===== config.mk =====
export PLATFORM = ihp-sg13g2
export DESIGN_NAME = line_arbiter_n
export DESIGN_NICKNAME = d
export VERILOG_FILES = /design/src/rtl/line_arbiter_n.sv
export SDC_FILE = /design/constraint.sdc
export NUM_CORES = 1
export LEC_CHECK = 0
export BUFFER_PORTS_ARGS = -buffer_cell sg13g2_buf_2
export CORE_AREA = 20 20 452 455
export DETAILED_ROUTE_END_ITERATION = 10
export DIE_AREA = 0 0 472 475
export SETUP_SLACK_MARGIN = 0.02
export SLEW_MARGIN = 15
export SYNTH_ARGS = -nofsm -noshare
export SYNTH_HDL_FRONTEND = slang
export SYNTH_SLANG_ARGS = --single-unit

===== constraint.sdc =====
create_clock -name clk -period 1.6 [get_ports clk]
set_input_delay 0.24 -clock clk [delete_from_list [all_inputs] [get_ports clk]]
set_output_delay 0.24 -clock clk [all_outputs]
set_load 0.03 [all_outputs]

===== src/rtl/line_arbiter_n.sv =====
// Line-level arbiter: NUM_PORTS cacheline requesters share one downstream port,
// one transaction at a time, round-robin or fixed priority, with a DONE guard cycle.

module line_arbiter_n_port #(
  parameter int IDW = 1,
  parameter int IDX = 0
) (
  input  logic           rd,
  input  logic           wr,
  input  logic           resp_en,
  input  logic [IDW-1:0] gnt,
  output logic           pend,
  output logic           wr_op,
  output logic           resp
);
  assign pend  = rd | wr;
  // a port raising both read and write gets a write
  assign wr_op = wr;
  assign resp  = resp_en && (gnt == IDW'(IDX));
endmodule

module line_arbiter_n #(
  parameter int NUM_PORTS  = 2,
  parameter int LINE_WIDTH = 256,
  parameter int RR_MODE    = 1
) (
  input  logic                            clk,
  input  logic                            rst,
  input  logic [NUM_PORTS*32-1:0]         req_address,
  input  logic [NUM_PORTS*LINE_WIDTH-1:0] req_wdata,
  input  logic [NUM_PORTS-1:0]            req_read,
  input  logic [NUM_PORTS-1:0]            req_write,
  output logic [LINE_WIDTH-1:0]           req_rdata,
  output logic [NUM_PORTS-1:0]            req_resp,
  output logic [31:0]                     mem_address,
  output logic [LINE_WIDTH-1:0]           mem_wdata,
  output logic                            mem_read,
  output logic                            mem_write,
  input  logic [LINE_WIDTH-1:0]           mem_rdata,
  input  logic                            mem_resp,
  output logic [$clog2(NUM_PORTS)-1:0]    grant_id,
  output logic                            busy
);
  localparam int IDW = $clog2(NUM_PORTS);
  localparam int CW  = IDW + 1;

  typedef enum logic [1:0] {IDLE, BUSY, DONE} state_t;
  state_t state_q, state_d;

  logic [NUM_PORTS-1:0][31:0]           addr_v;
  logic [NUM_PORTS-1:0][LINE_WIDTH-1:0] wdata_v;
  logic [NUM_PORTS-1:0]                 pend;
  logic [NUM_PORTS-1:0]                 wr_op;
  logic [IDW-1:0]                       rr_ptr;
  logic [IDW-1:0]                       gnt_q;
  logic [IDW-1:0]                       win_idx;
  logic [IDW-1:0]                       ptr_nxt;
  logic [CW-1:0]                        cand;
  logic                                 win_vld;
  logic                                 op_wr_q;
  logic                                 resp_en;
  logic [31:0]                          addr_q;
  logic [LINE_WIDTH-1:0]                wdata_q;

  assign addr_v  = req_address;
  assign wdata_v = req_wdata;

  for (genvar g = 0; g < NUM_PORTS; g++) begin : g_port
    line_arbiter_n_port #(.IDW(IDW), .IDX(g)) u_port (
      .rd      (req_read[g]),
      .wr      (req_write[g]),
      .resp_en (resp_en),
      .gnt     (gnt_q),
      .pend    (pend[g]),
      .wr_op   (wr_op[g]),
      .resp    (req_resp[g])
    );
  end

  // scan starts at rr_ptr (or 0 in fixed mode); one wrap subtraction suffices
  always_comb begin
    win_vld = 1'b0;
    win_idx = '0;
    cand    = '0;
    for (int i = 0; i < NUM_PORTS; i++) begin
      cand = (RR_MODE != 0) ? CW'(rr_ptr) + CW'(i) : CW'(i);
      if (cand >= CW'(NUM_PORTS)) cand = cand - CW'(NUM_PORTS);
      if (!win_vld && pend[cand[IDW-1:0]]) begin
        win_vld = 1'b1;
        win_idx = cand[IDW-1:0];
      end
    end
  end

  assign ptr_nxt = (win_idx == IDW'(NUM_PORTS - 1)) ? '0 : win_idx + IDW'(1);

  always_comb begin
    state_d = state_q;
    case (state_q)
      IDLE:    if (win_vld) state_d = BUSY;
      BUSY:    if (mem_resp) state_d = DONE;
      DONE:    state_d = IDLE;
      default: state_d = IDLE;
    endcase
  end

  always_ff @(posedge clk) begin
    if (rst) begin
      state_q <= IDLE;
      rr_ptr  <= '0;
      gnt_q   <= '0;
      op_wr_q <= 1'b0;
      addr_q  <= '0;
      wdata_q <= '0;
    end else begin
      state_q <= state_d;
      if (state_q == IDLE && win_vld) begin
        gnt_q   <= win_idx;
        op_wr_q <= wr_op[win_idx];
        addr_q  <= addr_v[win_idx];
        wdata_q <= wdata_v[win_idx];
        if (RR_MODE != 0) rr_ptr <= ptr_nxt;
      end
    end
  end

  // downstream is driven only from the captured copy, never from live requester inputs
  assign resp_en     = (state_q == BUSY) && mem_resp;
  assign mem_read    = (state_q == BUSY) && !op_wr_q;
  assign mem_write   = (state_q == BUSY) && op_wr_q;
  assign mem_address = addr_q;
  assign mem_wdata   = wdata_q;
  assign req_rdata   = resp_en ? mem_rdata : '0;
  assign busy        = (state_q != IDLE);
  assign grant_id    = (state_q == IDLE) ? '0 : gnt_q;

endmodule


===== ihp-sg13g2_excerpts/config.mk =====
# Some lines of ihp-sg13g2/config.mk
# A value set with ?= is a default, which the design's own settings replace.
export DONT_USE_CELLS += \
sg13g2_lgcp_1 \
sg13g2_sighold \
sg13g2_slgcp_1 \
sg13g2_dfrbp_2
export IO_PLACER_V ?= Metal2
export IO_PLACER_H ?= Metal3
export CORE_MARGIN ?= 17.5
export PLACE_DENSITY ?= 0.65
export MIN_ROUTING_LAYER    ?= Metal2
export MAX_ROUTING_LAYER    ?= Metal5

===== ihp-sg13g2_excerpts/tech.lef =====
# Some lines of ihp-sg13g2/lef/sg13g2_tech.lef
LAYER Metal1
  TYPE ROUTING ;
  DIRECTION HORIZONTAL ;
  PITCH 0.42 ;
  WIDTH 0.16 ;
END Metal1
LAYER Metal2
  TYPE ROUTING ;
  DIRECTION VERTICAL ;
  PITCH 0.48 ;
  WIDTH 0.20 ;
END Metal2
LAYER Metal3
  TYPE ROUTING ;
  DIRECTION HORIZONTAL ;
  PITCH 0.42 ;
  WIDTH 0.20 ;
END Metal3
LAYER Metal4
  TYPE ROUTING ;
  DIRECTION VERTICAL ;
  PITCH 0.48 ;
  WIDTH 0.20 ;
END Metal4
LAYER Metal5
  TYPE ROUTING ;
  DIRECTION HORIZONTAL ;
  PITCH 0.42 ;
  WIDTH 0.20 ;
END Metal5
# Some lines of ihp-sg13g2/lef/sg13g2_stdcell.lef
SITE CoreSite
  CLASS CORE ;
  SIZE 0.48 BY 3.78 ;
END CoreSite

===== ihp-sg13g2_excerpts/setRC.tcl =====
# Some lines of ihp-sg13g2/setRC.tcl
# Resistance in kohm and capacitance in pF, per um of wire. Final timing uses extracted values instead.
set_layer_rc -layer Metal2 -resistance 2.53519E-03 -capacitance 1.69121E-04
set_layer_rc -layer Metal3 -resistance 1.54329E-03 -capacitance 1.82832E-04
set_layer_rc -layer Metal4 -resistance 6.31424E-04 -capacitance 1.66454E-04
set_layer_rc -layer Metal5 -resistance 6.84051E-04 -capacitance 8.57431E-05
set_wire_rc -signal -resistance 2.07259E-03 -capacitance 1.73072E-04
set_wire_rc -clock -resistance 2.48603E-03 -capacitance 1.44812E-04

===== ihp-sg13g2_excerpts/cells.lib =====
/* Excerpt of the cell library that the flow read, with its values unchanged. Cells: for some kinds
   of gate, the type with the most total area after synthesis (run 1). It also covers part of the
   worst setup path after layout (run 1). Some of that path's arcs have their delay table, with only
   the index points near the path's slews and loads. Further tables are examples, with their first
   few index points only. Everything else is left out. */
/* ihp-sg13g2/lib/sg13g2_stdcell_typ_1p20V_25C.lib */
library (sg13g2_stdcell_typ_1p20V_25C) {
  delay_model : table_lookup;
  capacitive_load_unit (1,pf);
  leakage_power_unit : "1pW";
  time_unit : "1ns";
  voltage_unit : "1V";
  nom_temperature : 25;
  nom_voltage : 1.2;
  operating_conditions (sg13g2_stdcell_typ_1p20V_25C) {
    process : 1;
    temperature : 25;
    voltage : 1.2;
  }
  lu_table_template (TIMING_DELAY_7x7ds1) {
    variable_1 : input_net_transition;
    variable_2 : total_output_net_capacitance;
  }
  power_lut_template (passive_POWER_7x1ds1) {
    variable_1 : input_transition_time;
  }
  cell (sg13g2_a22oi_1) {
    area : 10.8486;
    cell_leakage_power : 138.865;
    pin (Y) {
      direction : "output";
      function : "!((A1*A2)+(B1*B2))";
      max_capacitance : 0.3;
    }
    pin (A1) {
      direction : "input";
      capacitance : 0.00310361;
    }
    pin (A2) {
      direction : "input";
      capacitance : 0.00309569;
    }
    pin (B1) {
      direction : "input";
      capacitance : 0.00303787;
    }
    pin (B2) {
      direction : "input";
      capacitance : 0.00301539;
    }
  }
  cell (sg13g2_and2_1) {
    area : 9.072;
    cell_leakage_power : 137.61;
    pin (X) {
      direction : "output";
      function : "(A*B)";
      max_capacitance : 0.3;
    }
    pin (A) {
      direction : "input";
      capacitance : 0.00254256;
    }
    pin (B) {
      direction : "input";
      capacitance : 0.00253612;
    }
  }
  cell (sg13g2_and2_2) {
    area : 10.8864;
    pin (X) {
      direction : "output";
      function : "(A*B)";
      max_capacitance : 0.6;
      timing () {
        related_pin : "A";
        timing_sense : positive_unate;
        timing_type : combinational;
        cell_rise (TIMING_DELAY_7x7ds1) {
          index_1 ("0.0186, 0.0966");
          index_2 ("0.001, 0.0468, 0.078");
          values ( \
            "0.0820807, 0.159907, 0.203916", \
            "0.118442, 0.19711, 0.241118" \
          );
        }
      }
      timing () {
        related_pin : "B";
        timing_sense : positive_unate;
        timing_type : combinational;
        cell_rise (TIMING_DELAY_7x7ds1) {
          index_1 ("0.0186, 0.0966, 0.174");
          index_2 ("0.001, 0.0468");
          values ( \
            "0.0863817, 0.164218", \
            "0.119986, 0.198528", \
            "0.144608, 0.224905" \
          );
        }
      }
    }
    pin (A) {
      direction : "input";
      capacitance : 0.00253864;
    }
    pin (B) {
      direction : "input";
      capacitance : 0.00255322;
    }
  }
  cell (sg13g2_buf_16) {
    area : 45.36;
    pin (X) {
      direction : "output";
      function : "A";
      max_capacitance : 4.8;
      timing () {
        related_pin : "A";
        timing_sense : positive_unate;
        timing_type : combinational;
        cell_rise (TIMING_DELAY_7x7ds1) {
          index_1 ("0.0186, 0.0966");
          index_2 ("0.001, 0.3744");
          values ( \
            "0.0559696, 0.129942", \
            "0.09361, 0.168776" \
          );
        }
      }
    }
    pin (A) {
      direction : "input";
      capacitance : 0.0170499;
    }
  }
  cell (sg13g2_buf_8) {
    area : 23.5872;
    pin (X) {
      direction : "output";
      function : "A";
      max_capacitance : 2.4;
      timing () {
        related_pin : "A";
        timing_sense : positive_unate;
        timing_type : combinational;
        cell_rise (TIMING_DELAY_7x7ds1) {
          index_1 ("0.0186, 0.0966");
          index_2 ("0.001, 0.1872, 0.312");
          values ( \
            "0.0558704, 0.128711, 0.172578", \
            "0.0936785, 0.167695, 0.211413" \
          );
        }
      }
    }
    pin (A) {
      direction : "input";
      capacitance : 0.00856578;
    }
  }
  cell (sg13g2_dfrbpq_1) {
    area : 48.9888;
    cell_leakage_power : 510.516;
    pin (Q) {
      direction : "output";
      function : "IQ";
      max_capacitance : 0.3;
      timing () {
        related_pin : "CLK";
        timing_sense : non_unate;
        timing_type : rising_edge;
        cell_rise (TIMING_DELAY_7x7ds1) {
          index_1 ("0.0186, 0.0966");
          index_2 ("0.001, 0.0234");
          values ( \
            "0.156312, 0.221556", \
            "0.193883, 0.259702" \
          );
        }
      }
    }
    pin (CLK) {
      direction : "input";
      capacitance : 0.00276968;
      internal_power () {
        rise_power (passive_POWER_7x1ds1) {
          index_1 ("0.0186, 0.0966, 0.174");
          values ( \
            "0.0110468, 0.0106605, 0.0106869" \
          );
        }
      }
    }
    pin (D) {
      direction : "input";
      capacitance : 0.00141962;
    }
    pin (RESET_B) {
      direction : "input";
      capacitance : 0.00508666;
    }
    ff (IQ,IQN) {
      clear : "RESET_B'";
      clocked_on : "CLK";
      next_state : "D";
    }
  }
  cell (sg13g2_nand2_1) {
    area : 7.2576;
    cell_leakage_power : 81.2456;
    pin (Y) {
      direction : "output";
      function : "!(A*B)";
      max_capacitance : 0.3;
    }
    pin (A) {
      direction : "input";
      capacitance : 0.00288593;
    }
    pin (B) {
      direction : "input";
      capacitance : 0.00297812;
    }
  }
  cell (sg13g2_nor2b_1) {
    area : 9.072;
    cell_leakage_power : 130.258;
    pin (Y) {
      direction : "output";
      function : "!(A+!B_N)";
      max_capacitance : 0.3;
    }
    pin (A) {
      direction : "input";
      capacitance : 0.00292348;
    }
    pin (B_N) {
      direction : "input";
      capacitance : 0.00226593;
    }
  }
  cell (sg13g2_nor2b_2) {
    area : 12.7008;
    pin (Y) {
      direction : "output";
      function : "!(A+!B_N)";
      max_capacitance : 0.6;
      timing () {
        related_pin : "B_N";
        timing_sense : positive_unate;
        timing_type : combinational;
        cell_rise (TIMING_DELAY_7x7ds1) {
          index_1 ("0.0186, 0.0966");
          index_2 ("0.001, 0.0468");
          values ( \
            "0.0785573, 0.213982", \
            "0.116584, 0.252127" \
          );
        }
      }
    }
    pin (A) {
      direction : "input";
      capacitance : 0.00567165;
    }
    pin (B_N) {
      direction : "input";
      capacitance : 0.00268047;
    }
  }
}

# After elaboration in Yosys (flattened, before gate mapping)
# Cells that the tools add are included.
classes:
  add_sub_neg: 4
  magnitude_cmp: 5
  eq_ne: 3
  muxes: 22
  bitwise_logic: 3
  reduce_logical: 12
ops:
  columns: ["operator", "count"]
  rows:
  - ["$mux W256", 3]
  - ["$mux W32", 2]
  - ["$mux W1", 14]
  - ["$logic_and A1 B1 Y1", 7]
  - ["$lt A1 B2 Y1 const B", 3]
  - ["$mux W2", 2]
  - ["$ne A2 B2 Y1 const B", 2]
  - ["$pmux W2 S2", 1]
  - ["$add A1 B1 Y2 const B", 1]
  - ["$eq A2 B1 Y1 const B", 1]
  - ["$ge A1 B2 Y1 const B", 1]
  - ["$ge A2 B2 Y1 const B", 1]
  - ["$logic_not A1 Y1", 2]
  - ["$logic_not A2 Y1", 1]
  - ["$or A1 B1 Y1", 2]
  - ["$reduce_and A2 Y1", 1]
  - ["$reduce_bool A2 Y1", 1]
  - ["$sub A1 B1 Y1 const B", 2]
  - ["$add A1 B1 Y1 const B", 1]
  - ["$not A1 Y1", 1]
word_totals:
  register_bits: 293
  input_bits: 839

# Longest topological paths before layout
# Gate-level depths: netlist (run 1).
logic_depth:
  ltp_word: 10
  ltp_mapped: 8

# Modules after synthesis
# Synthesis (run 1) repeated with hierarchy kept, for this count alone.
unflattened:
  hier_cells: 1603
  area_unflattened_um2: 29701.7
by_module_without_submodules:
  columns: ["module", "instances", "cells_each", "area_each_um2", "seq_area_each_um2"]
  rows:
  - ["line_arbiter_n", 1, 1597, 29650.9, 14353.7]
  - ["line_arbiter_n_port", 2, 3, 25.4, 0.0]

# Worst setup path after synthesis (run 1)
# Ideal clock, no wire load.
synth_timing:
  path_kind: "reg-to-output"
  start: "register state_q[0]"
  end: "output req_rdata[100]"
  arrival_ps: 904
  t_required_ps: 1360
  path_slack_ps: 456
  stages_incl_launch_ff: 7
  n_path_buf: 3
  path_cell_list: "dfrbpq_1 -> nor2b_1 -> and2_1 -> buf_2 -> buf_4 -> buf_2 -> and2_1"
synth_via:
  elab_chain_len: 3
synth_lines:
  columns: ["item", "line_no", "source"]
  rows:
  - ["start: declaration", "48", "state_t state_q, state_d;"]
  - ["start signal: assignment", "116", "state_q <= state_d;"]
  - ["$eq A2 B1 Y1", "128", "assign resp_en = (state_q == BUSY) && mem_resp;"]
  - ["$logic_and A1 B1 Y1", "128", null]
  - ["$mux W256", "133", "assign req_rdata = resp_en ? mem_rdata : '0;"]
  - ["end: declaration", "33", "output logic [LINE_WIDTH-1:0] req_rdata,"]
# No other way between the ends.

# Final worst setup path (run 1)
layout_timing:
  start: "register state_q[0]"
  end: "output req_rdata[126]"
# The elaborated chain is that of the path after synthesis.

# Use of the excerpt's cells after synthesis (run 1)
synth_cells_by_type:
  columns: ["cell", "count", "area_um2"]
  rows:
  - ["dfrbpq_1", 293, 14353.7]
  - ["nand2_1", 578, 4194.9]
  - ["a22oi_1", 288, 3124.4]
  - ["nor2b_1", 290, 2630.9]
  - ["and2_1", 262, 2376.9]
  - ["buf_8", 30, 707.6]
  - ["buf_16", 2, 90.7]
  - ["other types (17)", 156, 1351.7]
  - ["total", 1899, 28830.8]

# Worst setup path after layout (run 1), arc by arc
# Extracted parasitics: loads include the wires, and delays are computed at the effective capacitance, not at the whole load.
layout_launch:
  path_kind: "reg-to-output"
  launch_clk_at_ns: 0.2759
layout_arcs:
  columns: ["cell", "pins", "edges", "input_wire_delay_ns", "input_transition_ns", "output_load_pF", "arc_delay_ns", "out_arrival_ns"]
  rows:
  - ["dfrbpq_1", "CLK->Q", "rise->rise", 0.0000, 0.0275, 0.0065, 0.1766, 0.4525]
  - ["nor2b_2", "B_N->Y", "rise->rise", 0.0000, 0.0369, 0.0086, 0.1100, 0.5626]
  - ["and2_2", "B->X", "rise->rise", 0.0001, 0.0564, 0.0197, 0.1345, 0.6972]
  - ["buf_16", "A->X", "rise->rise", 0.0003, 0.0564, 0.0882, 0.0894, 0.7869]
  - ["buf_16", "A->X", "rise->rise", 0.0062, 0.0376, 0.0384, 0.0724, 0.8655]
  - ["buf_16", "A->X", "rise->rise", 0.0005, 0.0240, 0.1220, 0.0795, 0.9455]
  - ["buf_8", "A->X", "rise->rise", 0.0010, 0.0429, 0.0287, 0.0784, 1.0249]
  - ["buf_8", "A->X", "rise->rise", 0.0003, 0.0280, 0.0320, 0.0725, 1.0977]
  - ["and2_2", "A->X", "rise->rise", 0.0004, 0.0289, 0.0288, 0.1337, 1.2318]
  - ["buf_8", "A->X", "rise->rise", 0.0012, 0.0741, 0.0337, 0.0956, 1.3286]
layout_capture:
  arrival_ns: 1.3290
  t_required_ns: 1.3600
  path_slack_ns: 0.0310

==> results of run 1 <==
==> worst max-delay path: stages, from the launching register on <==
cell	delay [ns]
dfrbpq_1	0.18
nor2b_2	0.11
and2_2	0.13
buf_16	0.09
buf_16	0.07
buf_16	0.08
buf_8	0.08
buf_8	0.07
and2_2	0.13
buf_8	0.10
==> cells in the final DEF (no fill, tap or decap), types with 5 or more instances in the layout <==
master | netlist | layout
buf_2 | 77 | 1200
nand2_1 | 578 | 578
dfrbpq_1 | 293 | 293
tiehi | 1 | 293
nor2b_1 | 290 | 288
a22oi_1 | 288 | 288
buf_8 | 30 | 276
buf_1 | 48 | 179
and2_1 | 262 | 148
and2_2 | 0 | 114
buf_16 | 2 | 69
buf_4 | 4 | 28
a21oi_1 | 6 | 6
inv_1 | 5 | 5
==> registers in the layout, indices dropped and copies added, names as in the netlist <==
signal       cells
rr_ptr           1
mem_address     32
gnt_q            1
op_wr_q          1
mem_wdata      256
state_q          2
==> what timing repair did <==
item / CTS / global route
resized for setup: 464 / 216
pin swaps: 78 / 84
setup endpoints to repair: 241 / 245
setup buffers: 5 / 8
==> how the worst max path moves through the flow <==
| stage | from | end | slack, ns | cells past startpoint |
|---|---|---|---|---|
| floorplan | state_q[0] | req_rdata[100] | 0.46 | 6 |
| global placement | req_write[0] | mem_wdata[52] | 0.002 | 8 |
| detailed placement | state_q[0] | req_rdata[175] | -0.09 | 9 |
| CTS | state_q[0] | req_rdata[175] | -0.07 | 9 |
| global route | state_q[0] | req_rdata[209] | -0.10 | 9 |
| finish | state_q[0] | req_rdata[126] | 0.03 | 9 |
==> routing by layer <==
layer,share of wire,vias up,track usage
Metal5,0.0025,-,0.0000301
Metal4,0.078,86,0.0236
Metal3,0.39,871,0.147
Metal2,0.53,9853,0.255
Metal1,-,9960,-
==> cell type report <==
| type | count | area, sq um |
|---|---|---|
| clock buffer | 50 | 2250 |
| fill | 12700 | 134000 |
| inverter | 6 | 34.5 |
| multi-input combinational | 1438 | 12800 |
| sequential | 293 | 14400 |
| tie | 293 | 2130 |
| timing repair buffer | 1702 | 20000 |
==> kinds of logic after synthesis <==
| kind of cell | share of synthesized area |
|---|---|
| compound gates | 0.112 |
| buf+inv | 0.0672 |
| flops | 0.498 |
| other cells | 0.000252 |
| simple gates | 0.323 |
==> metrics by stage <==
| step | setup TNS, ns | worst slack (ns) | power [mW] |
|---|---|---|---|
| 2_1_floorplan | 0 | 0.456 | 13.9 |
| 3_3_place_gp | 0 | 0.00182 | 16.5 |
| 3_5_place_dp | -1.82 | -0.0901 | 16.5 |
| 4_1_cts | -3.74 | -0.0698 | 23.9 |
| 5_1_grt | -7.83 | -0.101 | 24.8 |
| 6_report | 0 | 0.0310 | 24.0 |
==> report_power, final <==
group | internal (mW) | switching (mW)
registers | 11.0 | 0.303
clock network | 4.50 | 2.44
logic | 2.48 | 3.24
total | 18.0 | 5.98
==> results_dict.tcl, run 1 <==
set metrics [dict create \
    status "finished clean" \
    ys_seq_area_frac 0.498 \
    core-area_sq_mm 0.186 \
    place_congestion 0.838 \
    clock.fmax_mhz 637 \
    max_cap_violations 0 \
    rr_worst_depth 8 \
    grt_use_total 0.103 \
    diodes 0 \
    drv_fanout 0 \
    rows 114 \
    cp-end-kind "output port" \
    yosysMostFrequentCell "nand2_1" \
    hp-start "req_wdata[176]" \
    maxSlewViolCount 0 \
    cts_sinks 293 \
    firstDrtPassIters 5 \
    r2r_slack_ns 0.19 \
    min_path_cells 3 \
    fp.dieW_um 472 \
    wire_per_inst_um 50.0 \
    synthesis.instances 1899 \
    hold_class "in -> reg" \
    tightest_slew_ns 0.297 \
    final_nets 4619 \
    fp.dieH_um 475 \
    syn_area_sq_mm 0.0288 \
    instances_no_fill 3782 \
    startpoint_type "flip-flop" \
    routed-wl-metal3_um 74100 \
    start_util 0.155 \
    cp_data_arrival_time_ns 1.33 \
    worstReg2RegStart "state_q[0]" \
    grt_pass1_wl_um 235000 \
    antenna_found_initial 24 \
    synth_area_leaders "dfrbpq_1, nand2_1, a22oi_1" \
    crit_path_max_fanout 8 \
    clockBufferDepth 3 \
    yosysWarnings 1 \
    drtAntennaViolNets 0 \
    yosys_register_bits 293 \
    drive_gt1_frac 0.447 \
    cts_tree "built" \
    syn_avg_cell_area_sq_um 15.2 \
    finClkSkew_ns 0.0161 \
    wl_metal2_um 99800 \
    crit_required_ns 1.36 \
    cts_buffers 46 \
    grt_max_degree 9 \
    whs_ns 0.157 \
    setup_viol_count_final 0 \
    ioPinCount 1389 \
    dp_cells 3719 \
    rsz0062_at_grt "true" \
    netlist.area_leader.share 0.498 \
    dominantRegCellSynth "dfrbpq_1" \
    drt_iter0_markers 1263 \
    area_delta_synth_final_pct 78.6 \
    detailed_place_hpwl_um 170000 \
    postLayoutCellArea_sq_mm 0.0515 \
    r2r_end "mem_wdata[68]" \
    period_needed_ns 1.57 \
    h-tree-depth 3 \
    hold_path_end "mem_wdata[176]" \
    critical_path_class "reg -> out" \
    vias 20800 \
    ir_drop_mv 39.4 \
    overflow 0 \
    die_area_sq_mm 0.224 \
    drt-vias-per-instance 5.49 \
    fin_util 0.277 \
    synth_area_leader_cell "dfrbpq_1" \
    power.density_mw_per_mm2 466 \
    p_leak_nw 8860 \
    drc 0 \
    io_buffers 1388 \
    hold_buffers 0 \
    root_buffer "buf_16" \
    post-route-period-util 0.981 \
    ys_types 24 \
    routed_wl_um 189000 \
    dr_wl_metal4_um 14700 \
    grt_pass1_vias 21000 \
    max-slew-margin-rel 0.882 \
    clock_latency_ns 0.29 \
    nWellTaps 0 \
    clk_transition_reported_paths_ns 0.03 \
    hold_viol_final 0 \
    synth_common_cells "nand2_1, dfrbpq_1, nor2b_1" \
    placed_cell_area_sq_mm 0.0446 \
]
No activity file was read; power rests on OpenSTA's default activity.
==> run 2, diff against run 1 <==
MAX_ROUTING_LAYER = Metal4   (was unset)
RECOVER_POWER = 50   (was unset)
==> run 2 against run 1 <==
- utilization is 0.69 points lower
- count of clock-buffer cells in the layout stayed put
- clock skew is 0.0061 ns lower
- global-route usage is 4.2 points higher
- clock power hardly changed
- final cell count is 0.13% higher
- critical endpoint is now req_rdata[3]
==> results_dict.tcl, run 2 (same netlist as run 1, synthesis figures left out) <==
set metrics [dict create \
    cts_buffers 46 \
    r2r_slack_ns 0.09 \
    clock.fmax_mhz 655 \
    routed_wl_um 191000 \
    cts_tree "built" \
    critPathMaxStageDelay_ns 0.18 \
    drt_iter0_markers 1293 \
    firstDrtPassIters 4 \
    critPathBufInv 4 \
    io_buffers 1388 \
    status "finished clean" \
    cp_top_family "simple AND/OR/NAND/NOR gates" \
    vias 20800 \
    crit_slowest_cell "dfrbpq_2" \
    most-common-layout-cells "buf_2, nand2_1, buf_1, tiehi, dfrbpq_1" \
    startpoint_type "flip-flop" \
    crit_path_max_fanout 8 \
    drv_fanout 0 \
    max-slew-margin-rel 0.853 \
    die_area_sq_mm 0.224 \
    core-area_sq_mm 0.186 \
    antenna_found_initial 29 \
    rr_worst_depth 10 \
    wire_per_inst_um 50.4 \
    drt-vias-per-instance 5.49 \
    layout_commonest_cell "buf_2" \
    detailed_place_hpwl_um 171000 \
    rsz0062_at_grt "true" \
    drtAntennaViolNets 0 \
    grt_pass1_wl_um 238000 \
    nWellTaps 0 \
    worstSetupEndpoint "req_rdata[3]" \
    place_congestion 1.07 \
    cp-end-kind "output port" \
    max_cap_violations 0 \
    hold_class "in -> reg" \
    pre_cts_ws_ns -0.124 \
    largest_reg_flops 256 \
    ir_drop_mv 29.8 \
    grt_max_degree 9 \
    r2r_end "mem_wdata[77]" \
    grt_use_total 0.145 \
    rows 114 \
    grt_pass1_vias 21000 \
    p_leak_nw 8860 \
    clk_transition_reported_paths_ns 0.03 \
    drc 0 \
    hold_viol_final 0 \
    drive_gt1_frac 0.359 \
    dp_cells 3720 \
    crit_cells 7 \
    setup_viol_count_final 0 \
    power.density_mw_per_mm2 471 \
    start_util 0.155 \
    crit_required_ns 1.36 \
    hold_buffers 0 \
    fin_util 0.270 \
    instances_no_fill 3787 \
    fin_ws_ns 0.0743 \
    ioPinCount 1389 \
    cp-startpoint "state_q[0]" \
    h-tree-depth 3 \
    post-route-period-util 0.954 \
    whs_ns 0.162 \
    final_nets 4611 \
    finClkSkew_ns 0.00999 \
    total_power_mw 23.7 \
    timing.critical_path.mode_cell "buf_16" \
    tightest_slew_ns 0.368 \
    fp.dieH_um 475 \
    fp.dieW_um 472 \
    root_buffer "buf_16" \
    worstReg2RegStart "state_q[0]" \
    area_delta_synth_final_pct 74.1 \
    cts_sinks 293 \
    crit_chain "nor2b_2, and2_2, buf_16, buf_16, buf_16, and2_2, buf_8" \
    cp_data_arrival_time_ns 1.29 \
    critical_path_class "reg -> out" \
    overflow 0 \
    clockBufferDepth 3 \
    period_needed_ns 1.53 \
    maxSlewViolCount 0 \
    clock_latency_ns 0.28 \
]
[run 2: changes by cell type in the layout (fill, tap and decap cells not counted), sizes merged]
cell       change
antennanp     +13
buf            -8
[run 2: area by class of cell]
cell class                 count  area, sq um
inverter                       6         32.7
tie                          293         2130
fill                       12900       136000
antenna                       13         70.8
clock buffer                  50         2250
sequential                   293        14400
multi-input combinational   1438        12700
timing repair buffer        1694        18700
[run 2: how the worst min path moves through the flow]
stage	from	depth (start not counted)	end
3_3_place_gp	mem_wdata[115]	2	mem_wdata[115]
4_1_cts	req_wdata[107]	3	mem_wdata[107]
2_1_floorplan	rr_ptr	2	rr_ptr
5_1_grt	req_wdata[137]	3	mem_wdata[137]
3_5_place_dp	mem_wdata[163]	2	mem_wdata[163]
6_report	req_wdata[137]	3	mem_wdata[137]
[run 2: what timing repair did]
item                       CTS  global route
setup endpoints to repair  238           269
resized for setup          351           241
setup buffers                1             3
pin swaps                   41            90
[run 2: worst reg2reg max path: stages (launching register included)]
cell      delay [ns]
dfrbpq_2        0.18
buf_1           0.07
nor2_2          0.12
inv_1           0.07
a221oi_1        0.13
buf_1           0.19
buf_8           0.13
buf_1           0.15
buf_1           0.19
a22oi_1         0.11
nand2_1         0.05
[run 2: per-stage QoR]
stage / TNS (ns) / cell area (sq um)
after global placement: 0 / 44500
final: 0 / 50200
after global routing: -7.74 / 50200
after floorplan: 0 / 31000
after detailed placement: -3.90 / 44500
after CTS: 0 / 48900
[run 2: power by group]
group          total [mW]  internal [mW]  switching (mW)
Combinational        5.41           2.18            3.23
Clock                6.94           4.50            2.43
Sequential           11.3           11.0           0.290
Total                23.7           17.7            5.94
[run 2: metal layers]
layer,track usage,wire length [um],part of all wire,up-vias
Metal5,-,0,0,-
Metal4,0.0142,11000,0.058,0
Metal3,0.153,76800,0.40,764
Metal2,0.266,103000,0.54,10100
Metal1,-,-,-,9961
